==> src/rtl/pixel_tile_arbiter.sv <==
// Groups a pixel event array into GRP x GRP tiles, requests per tile upward,
// and drains an enabled tile round-robin as registered valid/ready events.
module pixel_tile_arbiter #(
  parameter int ROWS     = 8,
  parameter int COLS     = 8,
  parameter int POLARITY = 2,
  parameter int GRP      = 4,
  parameter int GR       = ROWS / GRP,
  parameter int GC       = COLS / GRP,
  parameter int XW       = $clog2(ROWS),
  parameter int YW       = $clog2(COLS)
) (
  input  logic                                   clk_i,
  input  logic                                   reset_i,
  input  logic [ROWS-1:0][COLS-1:0][POLARITY-1:0] req_i,
  input  logic [GR-1:0][GC-1:0]                  enable_i,
  output logic [GR-1:0][GC-1:0]                  req_o,
  output logic                                   evt_valid_o,
  input  logic                                   evt_ready_i,
  output logic [XW-1:0]                          evt_x_o,
  output logic [YW-1:0]                          evt_y_o,
  output logic [POLARITY-1:0]                    evt_pol_o,
  output logic [ROWS-1:0][COLS-1:0]              gnt_out_o,
  output logic                                   grp_release_o,
  output logic                                   active_o
);

  localparam int NG = GR * GC;
  localparam int NL = GRP * GRP;
  localparam int LW = (NL > 1) ? $clog2(NL) : 1;
  localparam int GW = (NG > 1) ? $clog2(NG) : 1;

  typedef enum logic [1:0] {IDLE, SERVE, RELEASE} state_t;

  state_t state, state_n;

  logic [ROWS-1:0][COLS-1:0] served;
  logic [LW-1:0]             ptr [NG];
  logic [GW-1:0]             g_cur, grp, sel_g;
  logic [LW-1:0]             cur_idx, start, pick;
  logic                      sel_ok, found, load, hs, clr;
  logic [NG-1:0][NL-1:0]     gpend;
  logic [NG-1:0][NL-1:0][POLARITY-1:0] gpol;
  logic [NG-1:0]             en_flat;
  logic [NL-1:0]             lp;

  // Regroup the array as [group][local index] so tiles index by one value.
  always_comb begin
    gpend = '0;
    gpol  = '0;
    for (int r = 0; r < ROWS; r++) begin
      for (int c = 0; c < COLS; c++) begin
        gpend[(r/GRP)*GC + c/GRP][(r%GRP)*GRP + c%GRP] =
          (|req_i[r][c]) & ~served[r][c];
        gpol[(r/GRP)*GC + c/GRP][(r%GRP)*GRP + c%GRP] = req_i[r][c];
      end
    end
  end

  always_comb begin
    req_o   = '0;
    en_flat = '0;
    for (int g = 0; g < NG; g++) begin
      req_o[g/GC][g%GC] = |gpend[g];
      en_flat[g]        = enable_i[g/GC][g%GC];
    end
  end

  always_comb begin
    sel_g  = '0;
    sel_ok = 1'b0;
    for (int g = NG - 1; g >= 0; g--) begin
      if (en_flat[g]) begin
        sel_g  = GW'(g);
        sel_ok = 1'b1;
      end
    end
  end

  // While serving, the pixel in flight is excluded so the next pick is ready
  // in the same cycle as its handshake.
  always_comb begin
    logic [LW-1:0] j;
    j     = '0;
    grp   = (state == IDLE) ? sel_g : g_cur;
    start = (state == IDLE) ? ptr[sel_g] : cur_idx;
    lp    = gpend[grp];
    if (state != IDLE) lp[cur_idx] = 1'b0;
    found = 1'b0;
    pick  = '0;
    for (int k = 1; k <= NL; k++) begin
      j = LW'((int'(start) + k) % NL);
      if (!found && lp[j]) begin
        found = 1'b1;
        pick  = j;
      end
    end
  end

  always_comb begin
    state_n = state;
    load    = 1'b0;
    hs      = 1'b0;
    clr     = 1'b0;
    unique case (state)
      IDLE: begin
        if (sel_ok && found) begin
          load    = 1'b1;
          state_n = SERVE;
        end
      end
      SERVE: begin
        if (evt_ready_i) begin
          hs = 1'b1;
          if (!en_flat[g_cur]) state_n = IDLE;
          else if (found)      load    = 1'b1;
          else                 state_n = RELEASE;
        end
      end
      RELEASE: begin
        clr     = 1'b1;
        state_n = IDLE;
      end
      default: state_n = IDLE;
    endcase
  end

  assign evt_valid_o   = (state == SERVE);
  assign grp_release_o = (state == RELEASE);
  assign active_o      = (state != IDLE);

  always_ff @(posedge clk_i) begin
    if (reset_i) state <= IDLE;
    else         state <= state_n;
  end

  always_ff @(posedge clk_i) begin
    if (reset_i) begin
      served    <= '0;
      g_cur     <= '0;
      cur_idx   <= '0;
      evt_x_o   <= '0;
      evt_y_o   <= '0;
      evt_pol_o <= '0;
      gnt_out_o <= '0;
      for (int g = 0; g < NG; g++) ptr[g] <= LW'(NL - 1);
    end else begin
      gnt_out_o <= '0;
      if (hs) begin
        served[evt_x_o][evt_y_o]    <= 1'b1;
        gnt_out_o[evt_x_o][evt_y_o] <= 1'b1;
        ptr[g_cur]                  <= cur_idx;
      end
      if (clr) begin
        for (int r = 0; r < ROWS; r++)
          for (int c = 0; c < COLS; c++)
            if (((r/GRP)*GC + c/GRP) == int'(g_cur)) served[r][c] <= 1'b0;
      end
      if (load) begin
        g_cur     <= grp;
        cur_idx   <= pick;
        evt_x_o   <= XW'((int'(grp) / GC) * GRP + int'(pick) / GRP);
        evt_y_o   <= YW'((int'(grp) % GC) * GRP + int'(pick) % GRP);
        evt_pol_o <= gpol[grp][pick];
      end
    end
  end

endmodule

==> config.mk <==
export PLATFORM = asap7
export DESIGN_NAME = pixel_tile_arbiter
export DESIGN_NICKNAME = d
export VERILOG_FILES = /design/src/rtl/pixel_tile_arbiter.sv
export SDC_FILE = /design/constraint.sdc
export NUM_CORES = 1
export LEC_CHECK = 0
export ABC_AREA = 1
export BUFFER_PORTS_ARGS = -buffer_cell BUFx2_ASAP7_75t_R
export CAP_MARGIN = 5
export CORE_MARGIN = 1
export CORE_UTILIZATION = 45
export CORNER = TC
export CTS_CLUSTER_SIZE = 16
export DETAILED_ROUTE_END_ITERATION = 8
export PLACE_DENSITY_LB_ADDON = 0.1
export SETUP_SLACK_MARGIN = 2.0
export SYNTH_ARGS = -nofsm -noshare
export SYNTH_HDL_FRONTEND = slang
export SYNTH_SLANG_ARGS = --single-unit
==> constraint.sdc <==
# times in ps, capacitances in fF
create_clock -name clk_i -period 1170 [get_ports clk_i]
set_clock_uncertainty 15 [all_clocks]
set_input_delay 234 -clock clk_i [delete_from_list [all_inputs] [get_ports clk_i]]
set_output_delay 234 -clock clk_i [all_outputs]
set_load 2 [all_outputs]
==> flow_summary.yaml, run 1 <==
synthesis:
  synth_warnings: 1
  yosysMostFrequentCell: "INVx1"
  ys_ff_latch: 154
  synth-simple-area-share_pct: 30.8
  netlist_instances: 1699
  yosysTopAreaCellShare_pct: 24.1
  synthArstFlopShare_pct: 0
  yosysTopAreaCell: "DFFHQNx1"
  synthAdderAreaFrac_pct: 0
  yosysSeqAreaShare_pct: 24.1
  syn-num-nets: 1834
  post_synth_num_cell_types: 36
  post_synth_xor_area_fraction_pct: 0.861
  synth_compound_area_share_pct: 33.7
  synth_area_leaders: "DFFHQNx1 (24%), AO21x1 (10%), OAI21x1 (10%)"
  syn_area_per_cell_sq_um: 0.110
  synth_flop_cell: "DFFHQNx1"
  netlist_area_sq_um: 186
  synth_comb_area_leader: "compound AO/OA/AOI/OAI gates"
  yosys-top-cells-count: "INVx1 (250), AO21x1 (220), OAI21x1 (160)"
sta:
  post-route-min-period_ps: 1002
  relSlewSlack_pct: 15.8
  period_share_pct: 85.6
  whs_ps: 56.6
  rsz0062_at_grt: "false"
  slew_viol_final: 0
  setup_tns_ps: 0
  tightest_slew_ps: 269
  finalHoldViolations: 0
  fmax_mhz: 998
  finalSetupViolCount: 0
floorplanning:
  io_pins: 214
  fp.dieW_um: 22.3
  dieArea_sq_um: 499
  fp-row-count: 75
  start_util_pct: 45.3
  core_sq_um: 411
  die_y_um: 22.3
place:
  io_buffers: 213
  dp_hpwl_um: 4800
  gp_congestion: 0.686
clock_tree:
  cts_tree: "done"
  cts_hold_buf: 0
  clkSinkCount: 154
  clk_pin_slew_ps: 19
  htreeDepth: 4
  ctsResizeCount: 0
  cts_root_buffer: "BUFx4"
  cts_setup_buffers: 0
  numCtsBuffers: 17
  clkLatencyLatePin_ps: 91
  clockBufferDepth: 2
worst_setup_path:
  rrSetupSlack_ps: 220
  startpoint: "enable_i[0]"
  crit_path_end_kind: "register"
  cpMostUsedCell: "NOR2x1"
  crit_type: "in -> reg"
  worst_setup_path_start_kind: "primary input"
  max_stage_delay_ps: 67
  cpMaxStageDelayCell: "OAI21x1"
  r2r-end: "evt_pol_o[1]$_SDFFE_PP0P_"
  timing.rr.start: "state[1]$_SDFFE_PP0P_"
  crit_fanout: 13
  worst-r2r-cell-count: 34
  worstPathArrival_ps: 1056
  cp_data_required_time_ps: 1225
power_and_ir_drop:
  power_w: 0.00110
  switchingPower_w: 0.000611
  p_leak_nw: 175
  clockPowerShare_pct: 13.7
  internal-power_w: 0.000493
  powerDensity_nw_per_um2: 5330
  p_comb_share_pct: 70.2
  p_seq_share_pct: 16.1
  peakVddDrop_mv: 3.11
  power_switching_share_pct: 55.3
route:
  wire_per_inst_um: 3.02
  final_antenna_net_count: 0
  wl_m3_um: 2890
  drtIter0Drc: 394
  m2Wirelength_um: 2260
  vias: 16000
  dr_wl_m4_um: 723
  routed_via_density: 7.93
  drc: 0
  dr.pass1.iters: 4
  drt_wl_total_um: 6090
layout:
  fillers: 2360
  antenna_cells: 0
  final_util_pct: 50.4
  drive_gt1_share_pct: 28.0
  fin_nets: 1985
  syn_to_final_growth_pct: 11.3
status:
  status: "complete, no violations"
hold_path:
  hold_depth: 2
  hold_path_end: "ptr[2][0]$_SDFFCE_PN1P_"
  min_from: "ptr[2][0]$_SDFFCE_PN1P_"
  hp-class: "reg -> reg"
global_routing:
  grt_max_degree: 86
  grt_pass1_wl_um: 8760
  grt_pass1_vias: 14300
  grt_use_total_pct: 14.5
  gr-total-overflow: 0
job:
  drv_cap: 0
final cells by class:
class                           count  area [sq um]  area share (%)
Clock inverter                     15          3.76            1.81
Clock buffer                       17          3.37            1.62
Multi-Input combinational cell   1185           122            58.7
Sequential cell                   154          44.9            21.7
Tap cell                          150          4.37            2.11
Inverter                          260          11.6            5.60
Timing Repair Buffer              232          17.5            8.46
sequential cells by signal, indices dropped and copies added, names as in the netlist:
register / count
gnt_out_o: 64
evt_y_o: 2
evt_pol_o: 2
g_cur: 1
ptr: 16
state: 2
evt_x_o: 3
served: 64
worst max-delay path: cells and delay by family:
family	cells	cell delay, ps
AO/OA/AOI/OAI	8	219
buffers and inverters	7	187
AND/OR/NAND/NOR	17	394
metal layers:
metal / vias to the layer above / track usage [%] / part of all wire, %
M1: 5912 / - / -
M2: 8747 / 32.5 / 37
M3: 1091 / 28.7 / 47
M4: 202 / 5.70 / 12
M5: 12 / 3.50 / 3.2
M6: 2 / 0.496 / 0.34
M7: - / 0 / 0
stage by stage:
step           cell area (sq um)  cells  setup WS (ps)
2_1_floorplan                186   1699            262
3_5_place_dp                 200   1981           88.2
6_report                     207   2013            168
4_1_cts                      207   2013            183
5_1_grt                      207   2013            141
3_3_place_gp                 200   1981           95.8
worst max-delay path by stage:
| stage | depth (start not counted) | endpoint |
|---|---|---|
| after floorplan | 28 | evt_pol_o[0]$_SDFFE_PP0P_ |
| after global placement | 32 | evt_y_o[1]$_SDFFE_PP0P_ |
| after detailed placement | 32 | evt_y_o[1]$_SDFFE_PP0P_ |
| after CTS | 32 | evt_y_o[1]$_SDFFE_PP0P_ |
| after global routing | 32 | evt_y_o[1]$_SDFFE_PP0P_ |
| final | 32 | evt_y_o[1]$_SDFFE_PP0P_ |
cells in the final DEF, fill, tap and decap left out, types with 13 or more instances in the layout:
cell type	instances
OA21x2	96
NOR2x1	117
NAND2x1	102
AND3x1	103
AND2x2	106
OAI21x1	160
INVx1	248
AO21x1	220
NAND3x1	47
BUFx10	16
BUFx3	13
OR3x1	27
DFFHQNx1	154
AOI21x1	121
BUFx2	213
power groups by stage:
stage	Clock (W)	Sequential [W]	Combinational (W)
finish	0.000152	0.000177	0.000775
global placement	0	0.000183	0.000765
detailed placement	0	0.000183	0.000766
floorplan	0	0.000176	0.000675
global route	0.000157	0.000178	0.000804
CTS	0.000152	0.000177	0.000768
kinds of logic after synthesis:
kind of cell           count (synthesis)
flip-flops                           154
AO/OA/AOI/OAI                        604
buffers and inverters                360
XOR/XNOR                              10
AND/OR/NAND/NOR                      571
(Power assumes the default switching activity.)
==> inputs of run 2 (changes only) <==
- GPL_TIMING_DRIVEN: not set -> 0
- clock period: 1170 -> 1050 ps (I/O delays scaled with it)
==> flow_summary.yaml, run 2 (synthesis gave the netlist of run 1 again) <==
status:
  status: "complete, no violations"
route:
  drtIter0Drc: 296
  m2Wirelength_um: 2260
  dr.pass1.iters: 4
  final_antenna_net_count: 0
  routed_via_density: 7.87
  wire_per_inst_um: 3.04
  vias: 16500
  maxUsedRoutingLayer: "M5"
  drc: 0
  dr_wl_m4_um: 821
  drt_wl_total_um: 6370
  wl_m3_um: 3090
power_and_ir_drop:
  peakVddDrop_mv: 4.27
  p_leak_nw: 182
  p_comb_share_pct: 71.4
  p_seq_share_pct: 15.1
  powerDensity_nw_per_um2: 5960
  clockPowerShare_pct: 13.5
  internal-power_w: 0.000580
  switchingPower_w: 0.000684
  power_switching_share_pct: 54.1
floorplanning:
  fp.dieW_um: 22.3
  dieArea_sq_um: 499
  core_sq_um: 411
  io_pins: 214
  die_y_um: 22.3
  fp-row-count: 75
  start_util_pct: 45.3
layout:
  fin_nets: 2066
  regArea_sq_um: 44.9
  syn_to_final_growth_pct: 13.9
  drive_gt1_share_pct: 30.9
  final_util_pct: 51.6
  fillers: 2383
  most-common-layout-cells: "BUFx2 (287), INVx1 (250), AO21x1 (220), OAI21x1 (160), DFFHQNx1 (154)"
  antenna_cells: 0
  multi_input_area_sq_um: 122
  final_common_cell: "BUFx2"
  reg_top3: "gnt_out_o x64, served x64, ptr x16"
sta:
  fmax_mhz: 1070
  finalSetupViolCount: 0
  final.setup.worst_slack_ps: 118
  rsz0062_at_grt: "false"
  period_share_pct: 88.7
  tightest_slew_ps: 119
  slew_viol_final: 0
  setup_tns_ps: 0
  relSlewSlack_pct: 62.7
  post-route-min-period_ps: 932
  finalHoldViolations: 0
  whs_ps: 55.4
clock_tree:
  clk_pin_slew_ps: 17
  numCtsBuffers: 17
  cts_hold_buf: 0
  clockBufferDepth: 2
  clkSinkCount: 154
  cts_root_buffer: "BUFx4"
  cts_tree: "done"
  ctsResizeCount: 0
  cts_setup_buffers: 0
  htreeDepth: 4
  clkLatencyLatePin_ps: 86
worst_setup_path:
  cp_data_required_time_ps: 1100
  worstPathArrival_ps: 982
  crit_type: "in -> reg"
  crit_path_end_kind: "register"
  crit_fanout: 10
  max_stage_delay_ps: 52
  cpMaxStageDelayCell: "XNOR2x2"
  worst_setup_path_start_kind: "primary input"
  worst-r2r-cell-count: 29
hold_path:
  hold_depth: 2
  hp-class: "reg -> reg"
place:
  io_buffers: 213
  dp_hpwl_um: 5300
  gp_congestion: 0.653
  post-place-ws_ps: 35.0
global_routing:
  grt_pass1_vias: 14800
  grt_use_total_pct: 15.0
  gr-total-overflow: 0
  grt_max_degree: 17
  grt_pass1_wl_um: 8990
job:
  drv_cap: 0
[run 2: cell types whose count changed in the layout (fill, tap and decap cells not counted), sizes merged]
cell     delta
BUF        +83
INV         +5
CKINVDC     -7
[run 2: area by class of cell]
cell class                      instances  area share [%]
Buffer                                100            3.79
Clock buffer                           19            1.89
Clock inverter                         13           0.914
Inverter                              260            5.46
Multi-Input combinational cell       1185            57.4
Sequential cell                       154            21.2
Tap cell                              150            2.06
Timing Repair Buffer                  213            7.32
[run 2: stage by stage]
stage / cells / instance area [sq um] / total power (W)
after floorplan: 1699 / 186 / 0.000949
after global placement: 2062 / 206 / 0.00109
after detailed placement: 2062 / 206 / 0.00109
after CTS: 2094 / 212 / 0.00126
after global routing: 2094 / 212 / 0.00130
final: 2094 / 212 / 0.00126
[run 2: per-layer routing]
metal | GRT usage, % | vias up
M6 | 0 | 0
M7 | 0 | -
M1 | - | 6075
M4 | 5.35 | 203
M5 | 3.20 | 0
M3 | 30.8 | 1261
M2 | 33.4 | 8944
[run 2: worst paths after layout]
check	to	slack, ps	start
setup / recovery	evt_pol_o[1]$_SDFFE_PP0P_	118	enable_i[1]
hold / removal	ptr[2][0]$_SDFFCE_PN1P_	55	ptr[2][0]$_SDFFCE_PN1P_
setup reg to reg	evt_pol_o[1]$_SDFFE_PP0P_	205	state[1]$_SDFFE_PP0P_
hold reg to reg	ptr[2][0]$_SDFFCE_PN1P_	55	ptr[2][0]$_SDFFCE_PN1P_
[run 2: critical path: cells and delay by family]
family	cells	cell delay [ps]
buffers and inverters	4	108
xor gates and xnor gates	1	52
AOI/OAI and AO/OA	7	134
and+or+nand+nor	18	460
[run 2: power by group through the flow]
stage / clock, W / sequential (W) / combinational (W)
floorplan: 0 / 0.000196 / 0.000753
global placement: 0 / 0.000197 / 0.000889
detailed placement: 0 / 0.000197 / 0.000894
CTS: 0.000171 / 0.000191 / 0.000895
global route: 0.000175 / 0.000191 / 0.000933
finish: 0.000170 / 0.000191 / 0.000903
==> inputs of run 3 (changes only) <==
- RECOVER_POWER: not set -> 100
==> flow_summary.yaml, run 3 (synthesis gave the netlist of run 1 again) <==
floorplanning:
  core_sq_um: 411
  dieArea_sq_um: 499
  io_pins: 214
  die_y_um: 22.3
  start_util_pct: 45.3
  fp-row-count: 75
  fp.dieW_um: 22.3
layout:
  syn_to_final_growth_pct: 13.8
  reg_top3: "gnt_out_o x64, served x64, ptr x16"
  final_common_cell: "BUFx2"
  most-common-layout-cells: "BUFx2 (288), INVx1 (252), AO21x1 (220), OAI21x1 (160), DFFHQNx1 (154)"
  drive_gt1_share_pct: 30.7
  antenna_cells: 0
  fillers: 2384
  fin_nets: 2066
place:
  dp_hpwl_um: 5300
  post-place-ws_ps: 35.0
  gp_congestion: 0.653
  io_buffers: 213
clock_tree:
  ctsResizeCount: 0
  clk_pin_slew_ps: 17
  clkSinkCount: 154
  cts_hold_buf: 0
  cts_setup_buffers: 0
  htreeDepth: 4
  clockBufferDepth: 2
  numCtsBuffers: 17
  cts_tree: "done"
  cts_root_buffer: "BUFx4"
  clkLatencyLatePin_ps: 85
worst_setup_path:
  crit_fanout: 10
  timing.rr.start: "state[1]$_SDFFE_PP0P_"
  cpMaxStageDelayCell: "XNOR2x2"
  crit_path_end_kind: "register"
  worst-r2r-cell-count: 30
  rrSetupSlack_ps: 133
  worstPathArrival_ps: 1022
  max_stage_delay_ps: 53
  r2r-end: "evt_pol_o[1]$_SDFFE_PP0P_"
  cpMostUsedCell: "NOR2x1"
  crit_type: "in -> reg"
  cp_data_required_time_ps: 1101
  worst_setup_path_start_kind: "primary input"
sta:
  final.setup.worst_slack_ps: 78.8
  finalSetupViolCount: 0
  slew_viol_final: 0
  rsz0062_at_grt: "false"
  post-route-min-period_ps: 971
  period_share_pct: 92.5
  setup_tns_ps: 0
  finalHoldViolations: 0
  relSlewSlack_pct: 63.5
  tightest_slew_ps: 117
  fmax_mhz: 1030
status:
  status: "complete, no violations"
job:
  drv_cap: 0
hold_path:
  hold_path_end: "ptr[2][0]$_SDFFCE_PN1P_"
  min_from: "ptr[2][0]$_SDFFCE_PN1P_"
  hp-class: "reg -> reg"
  hold_depth: 2
route:
  dr.pass1.iters: 4
  vias: 16400
  m2Wirelength_um: 2270
  drt_wl_total_um: 6370
  wire_per_inst_um: 3.04
  maxUsedRoutingLayer: "M5"
  drc: 0
  wl_m3_um: 3090
  routed_via_density: 7.84
  final_antenna_net_count: 0
  drtIter0Drc: 322
  dr_wl_m4_um: 819
global_routing:
  grt_use_total_pct: 15.0
  grt_max_degree: 17
  grt_pass1_wl_um: 8990
  gr-total-overflow: 0
  grt_pass1_vias: 14800
power_and_ir_drop:
  p_seq_share_pct: 15.1
  powerDensity_nw_per_um2: 5960
  p_comb_share_pct: 71.4
  p_leak_nw: 182
  clockPowerShare_pct: 13.5
  switchingPower_w: 0.000683
  power_switching_share_pct: 54.1
  internal-power_w: 0.000579
  peakVddDrop_mv: 4.27
==> run 3: power groups by stage <==
| stage | Clock (W) | Combinational, W | Sequential (W) |
|---|---|---|---|
| CTS | 0.000171 | 0.000895 | 0.000191 |
| global placement | 0 | 0.000889 | 0.000197 |
| floorplan | 0 | 0.000753 | 0.000196 |
| finish | 0.000170 | 0.000901 | 0.000191 |
| global route | 0.000175 | 0.000932 | 0.000191 |
| detailed placement | 0 | 0.000894 | 0.000197 |
==> run 3: through the flow <==
stage	instances	cell area, sq um	total power, W	hold slack [ps]	util [%]
after floorplan	1699	186	0.000949	49.5	-
after global placement	2062	206	0.00109	53.1	50.2
after detailed placement	2062	206	0.00109	54.0	50.2
after CTS	2094	212	0.00126	54.2	51.6
after global routing	2094	212	0.00130	57.3	51.6
final	2094	212	0.00126	55.0	51.6
==> run 3: routing by layer <==
metal | vias to the layer above | track usage (%)
M6 | 0 | 0
M4 | 205 | 5.35
M1 | 6075 | -
M5 | 0 | 3.20
M2 | 8904 | 33.4
M7 | - | 0
M3 | 1235 | 30.8
==> run 3: worst max-delay path by stage <==
stage,start,end,slack [ps],cells past startpoint
final,enable_i[0],evt_pol_o[1]$_SDFFE_PP0P_,79,31
after global placement,enable_i[0],evt_pol_o[0]$_SDFFE_PP0P_,43,31
after global routing,enable_i[0],evt_pol_o[0]$_SDFFE_PP0P_,46,31
after floorplan,enable_i[1],evt_pol_o[0]$_SDFFE_PP0P_,166,28
after detailed placement,enable_i[0],evt_pol_o[0]$_SDFFE_PP0P_,35,31
after CTS,enable_i[0],evt_pol_o[0]$_SDFFE_PP0P_,124,31
==> run 3: layout make-up <==
class                      count  area [sq um]  area share, %
sequential                   154          44.9           21.2
inverter                     260          11.5           5.44
multi-input combinational   1185           122           57.4
buffer                       100          8.03           3.79
tap                          150          4.37           2.06
clock buffer                  19          4.01           1.89
timing repair buffer         213          15.5           7.33
clock inverter                13          1.94          0.915
==> run 3: critical path, delay by kind of cell <==
| family | cells | cell delay (ps) |
|---|---|---|
| simple gates | 19 | 509 |
| compound gates | 7 | 122 |
| buf+inv | 4 | 111 |
| xor+xnor | 1 | 53 |
